[config.mk]
export PLATFORM = ihp-sg13g2
export DESIGN_NAME = rf_wb_arbiter
export DESIGN_NICKNAME = d
export VERILOG_FILES = /design/src/rtl/rf_wb_arbiter.sv
export SDC_FILE = /design/constraint.sdc
export NUM_CORES = 1
export LEC_CHECK = 0
export BUFFER_PORTS_ARGS = -buffer_cell sg13g2_buf_2
export CAP_MARGIN = 5
export CORE_MARGIN = 20
export CORE_UTILIZATION = 45
export CTS_CLUSTER_SIZE = 7
export DETAILED_ROUTE_END_ITERATION = 8
export PLACE_DENSITY = 0.84
export SETUP_SLACK_MARGIN = 0.4
export SYNTH_ARGS = -nofsm -noshare
export SYNTH_HDL_FRONTEND = slang
export SYNTH_SLANG_ARGS = --single-unit
export TNS_END_PERCENT = 30
[constraint.sdc]
create_clock -name clk -period 2.57 [get_ports clk]
set_clock_uncertainty 0.1 [all_clocks]
set_input_delay 0.6425 -clock clk [delete_from_list [all_inputs] [get_ports clk]]
set_output_delay 0.6425 -clock clk [all_outputs]
set_load 0.01 [all_outputs]
[src/rtl/rf_wb_arbiter.sv]
// rtl/rf_wb_arbiter.sv - register-file write-back arbiter with clear sweep
// Clears x1..x31 after reset, then round-robin grants N_REQ write-back requesters onto one registered write port.
module rf_wb_arbiter #(
  parameter int DATA_N = 32,
  parameter int N_REQ  = 3
) (
  input  logic                     clk,
  input  logic                     rst_n,
  input  logic                     hold,
  input  logic [N_REQ-1:0]         req_valid,
  input  logic [5*N_REQ-1:0]       req_addr,
  input  logic [DATA_N*N_REQ-1:0]  req_data,
  output logic [N_REQ-1:0]         req_ready,
  output logic                     wr_en,
  output logic [4:0]               w_addr,
  output logic [DATA_N-1:0]        w_data,
  output logic                     init_done,
  output logic [7:0]               x0_drop_cnt
);

  localparam int IDX_W = $clog2(N_REQ);

  typedef enum logic {ST_INIT, ST_RUN} state_t;

  state_t              r_state;
  state_t              w_state_nxt;
  logic [4:0]          r_sweep;
  logic [IDX_W-1:0]    r_last;
  logic                r_wr_en;
  logic [4:0]          r_w_addr;
  logic [DATA_N-1:0]   r_w_data;
  logic                r_init_done;
  logic [7:0]          r_drop;

  logic                w_found;
  logic [IDX_W-1:0]    w_idx;
  logic [IDX_W-1:0]    w_cand;
  logic [N_REQ-1:0]    w_grant;
  logic                w_accept;
  logic [4:0]          w_sel_addr;
  logic [DATA_N-1:0]   w_sel_data;

  always_ff @(posedge clk) begin
    if (!rst_n) r_state <= ST_INIT;
    else        r_state <= w_state_nxt;
  end

  always_comb begin
    w_state_nxt = r_state;
    if (r_state == ST_INIT && r_sweep == 5'd31) w_state_nxt = ST_RUN;
  end

  // Search starts one past the last granted requester so every requester is visited in turn.
  always_comb begin
    w_found = 1'b0;
    w_idx   = '0;
    w_cand  = '0;
    for (int k = 1; k <= N_REQ; k++) begin
      w_cand = IDX_W'((int'(r_last) + k) % N_REQ);
      if (!w_found && req_valid[w_cand]) begin
        w_found = 1'b1;
        w_idx   = w_cand;
      end
    end
  end

  always_comb begin
    w_grant = '0;
    if (rst_n && r_state == ST_RUN && !hold && w_found) w_grant = N_REQ'(1) << w_idx;
  end

  assign req_ready = w_grant;
  assign w_accept  = |w_grant;

  always_comb begin
    w_sel_addr = '0;
    w_sel_data = '0;
    for (int i = 0; i < N_REQ; i++) begin
      if (w_idx == IDX_W'(i)) begin
        w_sel_addr = req_addr[5*i +: 5];
        w_sel_data = req_data[DATA_N*i +: DATA_N];
      end
    end
  end

  always_ff @(posedge clk) begin
    if (!rst_n) begin
      r_sweep     <= 5'd1;
      r_last      <= IDX_W'(N_REQ - 1);
      r_wr_en     <= 1'b0;
      r_w_addr    <= '0;
      r_w_data    <= '0;
      r_init_done <= 1'b0;
      r_drop      <= '0;
    end else if (r_state == ST_INIT) begin
      r_wr_en     <= 1'b1;
      r_w_addr    <= r_sweep;
      r_w_data    <= '0;
      r_sweep     <= r_sweep + 5'd1;
      r_init_done <= 1'b0;
    end else begin
      r_init_done <= 1'b1;
      r_wr_en     <= 1'b0;
      if (w_accept) begin
        r_last <= w_idx;
        // x0 is hardwired zero: consume the request but never write it.
        if (w_sel_addr != 5'd0) begin
          r_wr_en  <= 1'b1;
          r_w_addr <= w_sel_addr;
          r_w_data <= w_sel_data;
        end else if (r_drop != 8'hFF) begin
          r_drop <= r_drop + 8'd1;
        end
      end
    end
  end

  assign wr_en       = r_wr_en;
  assign w_addr      = r_w_addr;
  assign w_data      = r_w_data;
  assign init_done   = r_init_done;
  assign x0_drop_cnt = r_drop;

endmodule

==> flow_summary.ini, run 1 <==
[run_status]
outcome = complete, no violations

[routing]
vias_per_cell = 5.57
drt_iter0_markers = 226
wl_per_cell_um = 26.5
drc = 0
vias = 3460
routed_wl_um = 16500
ant_nets = 0
first_pass_iters = 4

[clock_tree]
clkTransAtPathRegs_ns = 0.05
clk_latency_ns = 0.23
clockRootBuffer = buf_4
cts_hold_buf = 0
cts_tree = built
cts.sinks = 55
h-tree-depth = 3
cts_buffer_depth = 2
cts_inserted_buffers = 9

[critical_path]
end_kind = flip-flop
max_stage_delay_ns = 0.24
crit_chain = buf_2 > nor2b_2 > a221oi_1 > buf_2 > a22oi_1 > nand4_1 > buf_2 > nor4_2 > buf_2 > nand3_1 > mux2_1
crit_slowest_cell = nand4_1
ff2ff_path_depth = 10
r2r-end = x0_drop_cnt[2]$_SDFFE_PN0P_
startpoint_type = input pin
path_class = in2reg
cp_max_fo = 6
cp_data_required_time_ns = 2.59
cp_common_cell = buf_2
r2r_slack_ns = 0.63
r2r_start = r_last[0]$_SDFFE_PN0P_
cp.arrival_ns = 2.18

[finish]
fillers = 668
antennaDiodeCount = 0
finish.utilization_pct = 64.4
regArea_um2 = 2690
final_cell_mix = 172 x buf_2, 55 x dfrbpq_1, 55 x tiehi
final_common_cell = buf_2
fin_area_um2 = 8100
areaGrowthSynthToFinish_pct = 36.4
multi_input_area_um2 = 2800
layout.nets = 739
drive_gt1_share_pct = 30.4

[timing]
max_slew_margin_pct = 91.1
post-route-min-period_ns = 2.16
finalCritPeriodShare_pct = 84.1
setup_viol = 0
finalSetupTns_ns = 0
drv_fanout = 0
worst_pin_slew_ns = 0.223
slew_violations = 0
fmax_ghz = 0.463
rsz0062_at_grt = true
hold_violations = 0

[global_route]
antenna_found_initial = 0
grt_pass1_wl_um = 24000
grt_pass1_vias = 3390
grt.total_usage_pct = 8.97
overflow = 0
grt_max_degree = 9

[die]
rows = 29
die_h_um = 155
fp.coreArea_um2 = 12600
initial_core_util_pct = 47.3
dieArea_um2 = 24000
die_x_um = 155
tapCellCount = 0
io_pins = 167

[pwr]
power_mw = 1.65
p_leak_nw = 323
powerDensity_nw_per_um2 = 204
vdd_drop_max_uv = 2580

[hold_path]
worstHoldStart = w_addr[3]$_SDFFE_PN0P_
min_path_cells = 2
min_to = w_addr[3]$_SDFFE_PN0P_
min_path_type = reg2reg

[yosys]
ys_types = 29
syn_inst = 374
syn_area_um2 = 5940
yosysSeqAreaShare_pct = 45.4
yosysWarnings = 1
ys_ff_latch = 55
syn_area_per_cell_um2 = 15.9

[flow_run]
drv_cap = 0

[placement]
io_buffers = 166
gp_congestion = 0.619
dpl-instance-area_um2 = 7870
dpl.hpwl_um = 13700
==> report_power, final <==
group / internal [mW] / switching, mW
sequential: 1.16 / 0.00618
clock: 0.131 / 0.178
combinational: 0.0850 / 0.0929
==> metrics by stage <==
step,setup WS [ns],hold slack [ns],cells
floorplan,0.381,0.193,428
global placement,0.166,0.186,601
detailed placement,0.0515,0.189,601
CTS,0.387,0.204,615
global route,0.371,0.216,621
finish,0.409,0.201,621
==> state kept, by name, summed over array words and instances, names as in the netlist <==
register     cells
r_sweep          5
wr_en            1
w_data          32
r_state          1
x0_drop_cnt      8
init_done        1
r_last           2
w_addr           5
==> cell type report <==
cell class                 count  share of cell area, %
clock buffer                   9                   1.61
clock inverter                 1                 0.0672
inverter                      39                   2.62
multi-input combinational    255                   34.5
sequential                    55                   33.3
tie                           55                   4.93
timing repair buffer         207                   23.0
==> critical path: cells and delay by family <==
kind,cells,cell delay [ns]
muxes,1,0.15
buffers and inverters,4,0.50
AOI/OAI and AO/OA,2,0.27
and+or+nand+nor,4,0.62
==> logic make-up after synthesis <==
logic type,synth area share (%)
XOR/XNOR,1.22
buffers and inverters,7.67
AND/OR/NAND/NOR,18.3
multiplexers,10.7
flip-flops,45.4
other,0.122
AO/OA/AOI/OAI,16.6
==> routing by layer <==
metal   track usage, %  wire length [um]  up-vias
Metal1               -                 -     1783
Metal2            23.1              8580     1567
Metal3            13.8              7160      107
Metal4           0.116               702        3
Metal5               0                10        -
==> worst max path at each step <==
stage,start,endpoint,cells after the start
floorplan,req_valid[0],w_data[10]$_SDFFE_PN0P_,10
CTS,req_valid[0],w_data[11]$_SDFFE_PN0P_,11
finish,req_valid[0],x0_drop_cnt[2]$_SDFFE_PN0P_,11
global route,req_valid[0],x0_drop_cnt[6]$_SDFFE_PN0P_,11
global placement,req_valid[0],w_data[24]$_SDFFE_PN0P_,9
detailed placement,req_valid[0],w_data[28]$_SDFFE_PN0P_,9
==> cells in the mapped netlist (all sizes together) <==
master | n | area share [%]
or3 | 1 | 0.21
nor4 | 2 | 0.55
nor3 | 2 | 0.31
xnor2 | 2 | 0.49
nand4 | 10 | 1.8
buf | 24 | 4.1
nor2b | 5 | 0.82
mux2 | 35 | 11
or2 | 1 | 0.15
dfrbpq | 55 | 45
nand2 | 8 | 0.98
tiehi | 1 | 0.12
xor2 | 3 | 0.73
a221oi | 5 | 1.2
nor2 | 21 | 2.6
o21ai | 39 | 6.0
and2 | 43 | 6.6
and3 | 7 | 1.5
a22oi | 37 | 6.8
nand2b | 9 | 1.4
nand3 | 8 | 1.2
and4 | 1 | 0.24
a21o | 4 | 0.86
a21oi | 12 | 1.8
inv | 39 | 3.6
==> repair_timing <==
item	in CTS	in global routing
endpoints found under the setup margin	27	35
gates resized for setup	1	6
hold endpoints to repair	0	0
pin swaps	2	5
setup buffers	4	6
No activity file was read; power rests on OpenSTA's default activity.
==> run 2: changes to the inputs <==
--- a/config.mk
+++ b/config.mk
@@ -5,6 +5,7 @@
 export SDC_FILE = /design/constraint.sdc
 export NUM_CORES = 1
 export LEC_CHECK = 0
+export ABC_AREA = 1
 export BUFFER_PORTS_ARGS = -buffer_cell sg13g2_buf_2
 export CAP_MARGIN = 5
 export CORE_MARGIN = 20
==> constraint.sdc (replaced) <==
create_clock -name clk -period 2.09 [get_ports clk]
set_clock_uncertainty 0.1 [all_clocks]
set_input_delay 0.5225 -clock clk [delete_from_list [all_inputs] [get_ports clk]]
set_output_delay 0.5225 -clock clk [all_outputs]
set_load 0.01 [all_outputs]
==> run 2 against run 1 <==
Net effect: the run now ends with setup timing unresolved; clock-buffer cell count unchanged; global-route usage decreased by 0.076 points; core utilization increased by 6.5 points; cell area increased by 10%; synthesized area increased by 0.61%; non-clock buffer count increased by 41; total power increased by 24%; sequential cell count unchanged; largest power group unchanged.
==> flow_summary.ini, run 2 <==
[die]
io_pins = 167
rows = 29
tapCellCount = 0
dieArea_um2 = 24100
initial_core_util_pct = 47.5
fp.coreArea_um2 = 12600
die_h_um = 155
die_x_um = 155

[finish]
regArea_um2 = 2700
areaGrowthSynthToFinish_pct = 49.3
layout.nets = 812
fin_area_um2 = 8920
drive_gt1_share_pct = 38.2
multi_input_area_um2 = 2960
antennaDiodeCount = 0
final_common_cell = buf_2
final_cell_mix = 176 x buf_2, 81 x nor2_1, 55 x tiehi
final_cells = 694
largest_register_ffs = 32
fillers = 602
finish.utilization_pct = 71.0

[critical_path]
end_kind = primary output
max_stage_delay_ns = 0.22
path_class = reg2out
cp_max_fo = 5
path_buf_inv = 5
cp_data_required_time_ns = 1.47
cp_top_family = simple AND/OR/NAND/NOR gates
crit_slowest_cell = dfrbpq_2
startpoint_type = flip-flop
crit_chain = xor2_1 > buf_1 > buf_1 > nor2_1 > nor2_1 > nand2_2 > nor3_2 > nor2_2 > buf_8 > nand2_2 > buf_8 > nor2_2 > buf_2
cp.arrival_ns = 1.53

[yosys]
yosysWarnings = 1
synth.largest_area_cell = dfrbpq_1
synth_area_leaders = dfrbpq_1 45%, nor2_1 11%, a221oi_1 7.8%
synth_comb_area_leader = simple AND/OR/NAND/NOR gates
ys_ff_latch = 55
synth_compound_area_share_pct = 16.1
synth_common_cells = 91 x nor2_1, 55 x dfrbpq_1, 50 x a21oi_1
syn_area_um2 = 5980
synth_simple_gate_area_share_pct = 29.6
post-synth-top-area-fraction_pct = 45.1
syn_inst = 408
synth.most_common_cell = nor2_1
synth_xor_area_share_pct = 0.971
yosysSeqAreaShare_pct = 45.1
ys.flop_type = dfrbpq_1
syn_area_per_cell_um2 = 14.7
ys_types = 24
synthMuxAreaShare_pct = 0.303

[pwr]
p_leak_nw = 291
power_mw = 2.05
vdd_drop_max_uv = 5660
powerDensity_nw_per_um2 = 230

[clock_tree]
cts.sinks = 55
cts_inserted_buffers = 9
h-tree-depth = 3
cts_buffer_depth = 2
clkTransAtPathRegs_ns = 0.05
clk_latency_ns = 0.23
cts_tree = built
clockRootBuffer = buf_4

[routing]
wl_metal2_um = 9040
wl_per_cell_um = 24.2
wl_metal3_um = 7040
routed_wl_um = 16800
vias = 3680
routed-wl-metal4_um = 736
vias_per_cell = 5.30
ant_nets = 0
drt_iter0_markers = 250
drc = 0
first_pass_iters = 4

[placement]
dpl.hpwl_um = 14000
dpl-instance-area_um2 = 8160
io_buffers = 166
placedCellCount = 667
gp_congestion = 0.597
post-place-ws_ns = -0.350

[timing]
finalSetupTns_ns = -0.196
fmax_ghz = 0.464
holdWs_ns = 0.207
max_slew_margin_pct = 91.1
slew_violations = 0
post-route-min-period_ns = 2.16
finalCritPeriodShare_pct = 103
worst_pin_slew_ns = 0.223
fin_ws_ns = -0.0673
hold_violations = 0
drv_fanout = 0
setup_viol = 9
rsz0062_at_grt = true

[run_status]
outcome = finished, violations left
violations = setup timing

[global_route]
grt_pass1_wl_um = 24400
overflow = 0
grt.total_usage_pct = 8.89
grt_max_degree = 9
antenna_found_initial = 0
grt_pass1_vias = 3671

[flow_run]
drv_cap = 0

[hold_path]
min_path_type = reg2reg
run 2: path summary, 6_finish.rpt:
kind	from	cells past startpoint	slack [ns]	end
worst max-delay path	r_last[0]$_SDFFE_PN0P_	13	-0.07	req_ready[0]
worst min-delay path	w_data[27]$_SDFFE_PN0P_	2	0.21	w_data[27]$_SDFFE_PN0P_
worst max register to register	r_last[0]$_SDFFE_PN0P_	21	-0.03	w_data[28]$_SDFFE_PN0P_
worst min register to register	w_data[27]$_SDFFE_PN0P_	2	0.21	w_data[27]$_SDFFE_PN0P_
run 2: power by group:
group | switching (mW) | total [mW] | internal, mW
logic | 0.111 | 0.247 | 0.135
registers | 0.00484 | 1.43 | 1.43
clock network | 0.215 | 0.375 | 0.160
total | 0.330 | 2.05 | 1.72
run 2: worst min-delay path: cells and delay by family, from the launching register on:
kind / cells / cell delay (ns)
simple gates: 1 / 0.03
compound gates: 1 / 0.07
flops: 1 / 0.18
run 2: cell type report:
cell class	count	share of cell area (%)
multi-input combinational	307	33.1
sequential	55	30.2
timing repair buffer	248	29.3
tie	55	4.47
clock buffer	9	1.46
inverter	19	1.30
clock inverter	1	0.0610
run 2: kinds of logic (layout without fill, tap and decap cells):
group                     Yosys count  after routing
xor gates and xnor gates            4              4
other                               1             55
buffers and inverters              45            277
muxes                               1              1
DFF                                55             55
AOI/OAI and AO/OA                  87             87
and+or+nand+nor                   215            215
run 2: timing repair:
action                                  in CTS  in global routing
pin swaps                                   17                 17
setup buffers                               10                  7
gates resized for setup                     45                 34
endpoints found under the setup margin      49                 49
hold buffers                                 0                  0
run 2: routing by layer:
| metal | track usage [%] | part of all wire [%] |
|---|---|---|
| Metal5 | 0 | 0 |
| Metal2 | 23.2 | 54 |
| Metal3 | 13.1 | 42 |
| Metal4 | 0.518 | 4.4 |
==> run 3: changes to the inputs <==
--- a/config.mk
+++ b/config.mk
@@ -5,14 +5,13 @@
 export SDC_FILE = /design/constraint.sdc
 export NUM_CORES = 1
 export LEC_CHECK = 0
-export ABC_AREA = 1
 export BUFFER_PORTS_ARGS = -buffer_cell sg13g2_buf_2
 export CAP_MARGIN = 5
 export CORE_MARGIN = 20
-export CORE_UTILIZATION = 45
+export CORE_UTILIZATION = 44
 export CTS_CLUSTER_SIZE = 7
 export DETAILED_ROUTE_END_ITERATION = 8
-export PLACE_DENSITY = 0.84
+export PLACE_DENSITY = 0.86
 export SETUP_SLACK_MARGIN = 0.4
 export SYNTH_ARGS = -nofsm -noshare
 export SYNTH_HDL_FRONTEND = slang
==> constraint.sdc (replaced) <==
create_clock -name clk -period 1.86 [get_ports clk]
set_clock_uncertainty 0.1 [all_clocks]
set_input_delay 0.465 -clock clk [delete_from_list [all_inputs] [get_ports clk]]
set_output_delay 0.465 -clock clk [all_outputs]
set_load 0.01 [all_outputs]
==> run 3 against run 2 <==
Net effect: the run now ends clean; global-route usage is 0.19 points higher; critical path depth is 2 lower; total power is 13% higher; cell area is 1.6% lower; clock-buffer cell count stayed put.
==> flow_summary.ini, run 3 (synthesis results as in run 1) <==
[critical_path]
cp_max_fo = 4
r2r_start = r_last[0]$_SDFFE_PN0P_
ff2ff_path_depth = 10
crit_start = req_valid[0]
cp.arrival_ns = 1.84
end_kind = flip-flop
crit_slowest_cell = nand4_1
cp_data_required_time_ns = 1.87
startpoint_type = input pin
max_stage_delay_ns = 0.20
crit_chain = buf_16 > nor2b_2 > a221oi_1 > buf_2 > a22oi_1 > nand4_1 > buf_2 > buf_1 > nor2_2 > nand4_1 > mux2_1
path_class = in2reg

[finish]
drive_gt1_share_pct = 32.0
largest_register_ffs = 32
finish.utilization_pct = 66.9
antennaDiodeCount = 0
fillers = 665
final_common_cell = buf_2
layout.nets = 792
areaGrowthSynthToFinish_pct = 47.7
final_cell_mix = 180 x buf_2, 69 x buf_1, 55 x tiehi

[die]
tapCellCount = 0
dieArea_um2 = 24400
initial_core_util_pct = 45.3
fp.coreArea_um2 = 13100
io_pins = 167
die_x_um = 156
die_h_um = 156
rows = 30

[global_route]
antenna_found_initial = 0
grt_max_degree = 9
grt.total_usage_pct = 9.09
busiest_layer = Metal2
grt_pass1_vias = 3675
use_metal4_pct = 0
grt_pass1_wl_um = 24800
grtUsagemetal2_pct = 23.7
overflow = 0
grt_use_metal3_pct = 13.9

[timing]
hold_violations = 0
setup_viol = 0
drv_fanout = 0
fmax_ghz = 0.546
worst_pin_slew_ns = 0.248
finalCritPeriodShare_pct = 98.5
rsz0062_at_grt = true
slew_violations = 0
max_slew_margin_pct = 90.1
post-route-min-period_ns = 1.83
finalSetupTns_ns = 0

[clock_tree]
clkTransAtPathRegs_ns = 0.05
cts.sinks = 55
cts_hold_buf = 0
cts_inserted_buffers = 9
cts_buffer_depth = 2
h-tree-depth = 3
clockRootBuffer = buf_4
cts_tree = built
clk_latency_ns = 0.23

[hold_path]
worstHoldStart = w_addr[3]$_SDFFE_PN0P_
min_path_type = reg2reg
min_path_cells = 2

[placement]
dpl.hpwl_um = 14000
gp_congestion = 0.567
io_buffers = 166

[routing]
wl_per_cell_um = 25.3
drt_iter0_markers = 222
vias_per_cell = 5.39
routed_wl_um = 17100
first_pass_iters = 4
drc = 0
vias = 3633
ant_nets = 0

[pwr]
p_seq_share_pct = 69.4
pwr-share-clk_pct = 18.6
vdd_drop_max_uv = 3920
power_frac_comb_pct = 11.9
p_int_mw = 1.93
p_leak_nw = 328
powerDensity_nw_per_um2 = 265
power_mw = 2.32
switching_power_uw = 396
switching_share_pct = 17.1

[run_status]
outcome = complete, no violations

[flow_run]
drv_cap = 0
==> run 3: routing by layer <==
metal,vias to the layer above,wire (um)
Metal2,1625,9160
Metal3,113,7270
Metal5,-,2
Metal1,1893,-
Metal4,2,646
==> run 3: repair_timing <==
action,CTS,global route
cloned,0,0
setup buffers,17,7
gates resized for setup,24,10
setup endpoints to repair,49,50
pin swaps,16,19
==> run 3: final cells by class <==
type                            count  area, um2  area share, %
Inverter                           39        212           2.42
Timing Repair Buffer              260       2490           28.4
Tie cell                           55        399           4.55
Multi-Input combinational cell    255       2840           32.4
Clock buffer                        9        131           1.49
Clock inverter                      1       5.44         0.0620
Sequential cell                    55       2700           30.7
==> run 3: per-stage QoR <==
| step | worst slack [ns] | instances | instance area [um2] | hold WS [ns] |
|---|---|---|---|---|
| finish | 0.0278 | 674 | 8780 | 0.194 |
| global route | -0.0184 | 674 | 8780 | 0.214 |
| CTS | 0.0784 | 667 | 8660 | 0.198 |
| detailed placement | -0.303 | 640 | 8230 | 0.184 |
| global placement | -0.228 | 640 | 8230 | 0.179 |
| floorplan | -0.151 | 428 | 6330 | 0.193 |
==> run 3: power groups by stage <==
stage | clock network (mW) | logic (mW) | registers, mW
2_1_floorplan | 0 | 0.110 | 1.64
3_3_place_gp | 0 | 0.238 | 1.64
3_5_place_dp | 0 | 0.246 | 1.64
4_1_cts | 0.449 | 0.262 | 1.61
5_1_grt | 0.492 | 0.303 | 1.61
6_report | 0.433 | 0.278 | 1.61
==> run 3: final timing paths <==
path / slack (ns) / end
setup reg to reg: 0.10 / x0_drop_cnt[5]$_SDFFE_PN0P_
hold reg to reg: 0.19 / w_addr[3]$_SDFFE_PN0P_
hold / removal: 0.19 / w_addr[3]$_SDFFE_PN0P_
setup / recovery: 0.03 / x0_drop_cnt[5]$_SDFFE_PN0P_
==> run 3: critical path: cells and delay by family <==
family                 cells  cell delay (ns)
AO/OA/AOI/OAI              2             0.25
buffers and inverters      4             0.41
AND/OR/NAND/NOR            4             0.53
multiplexers               1             0.18
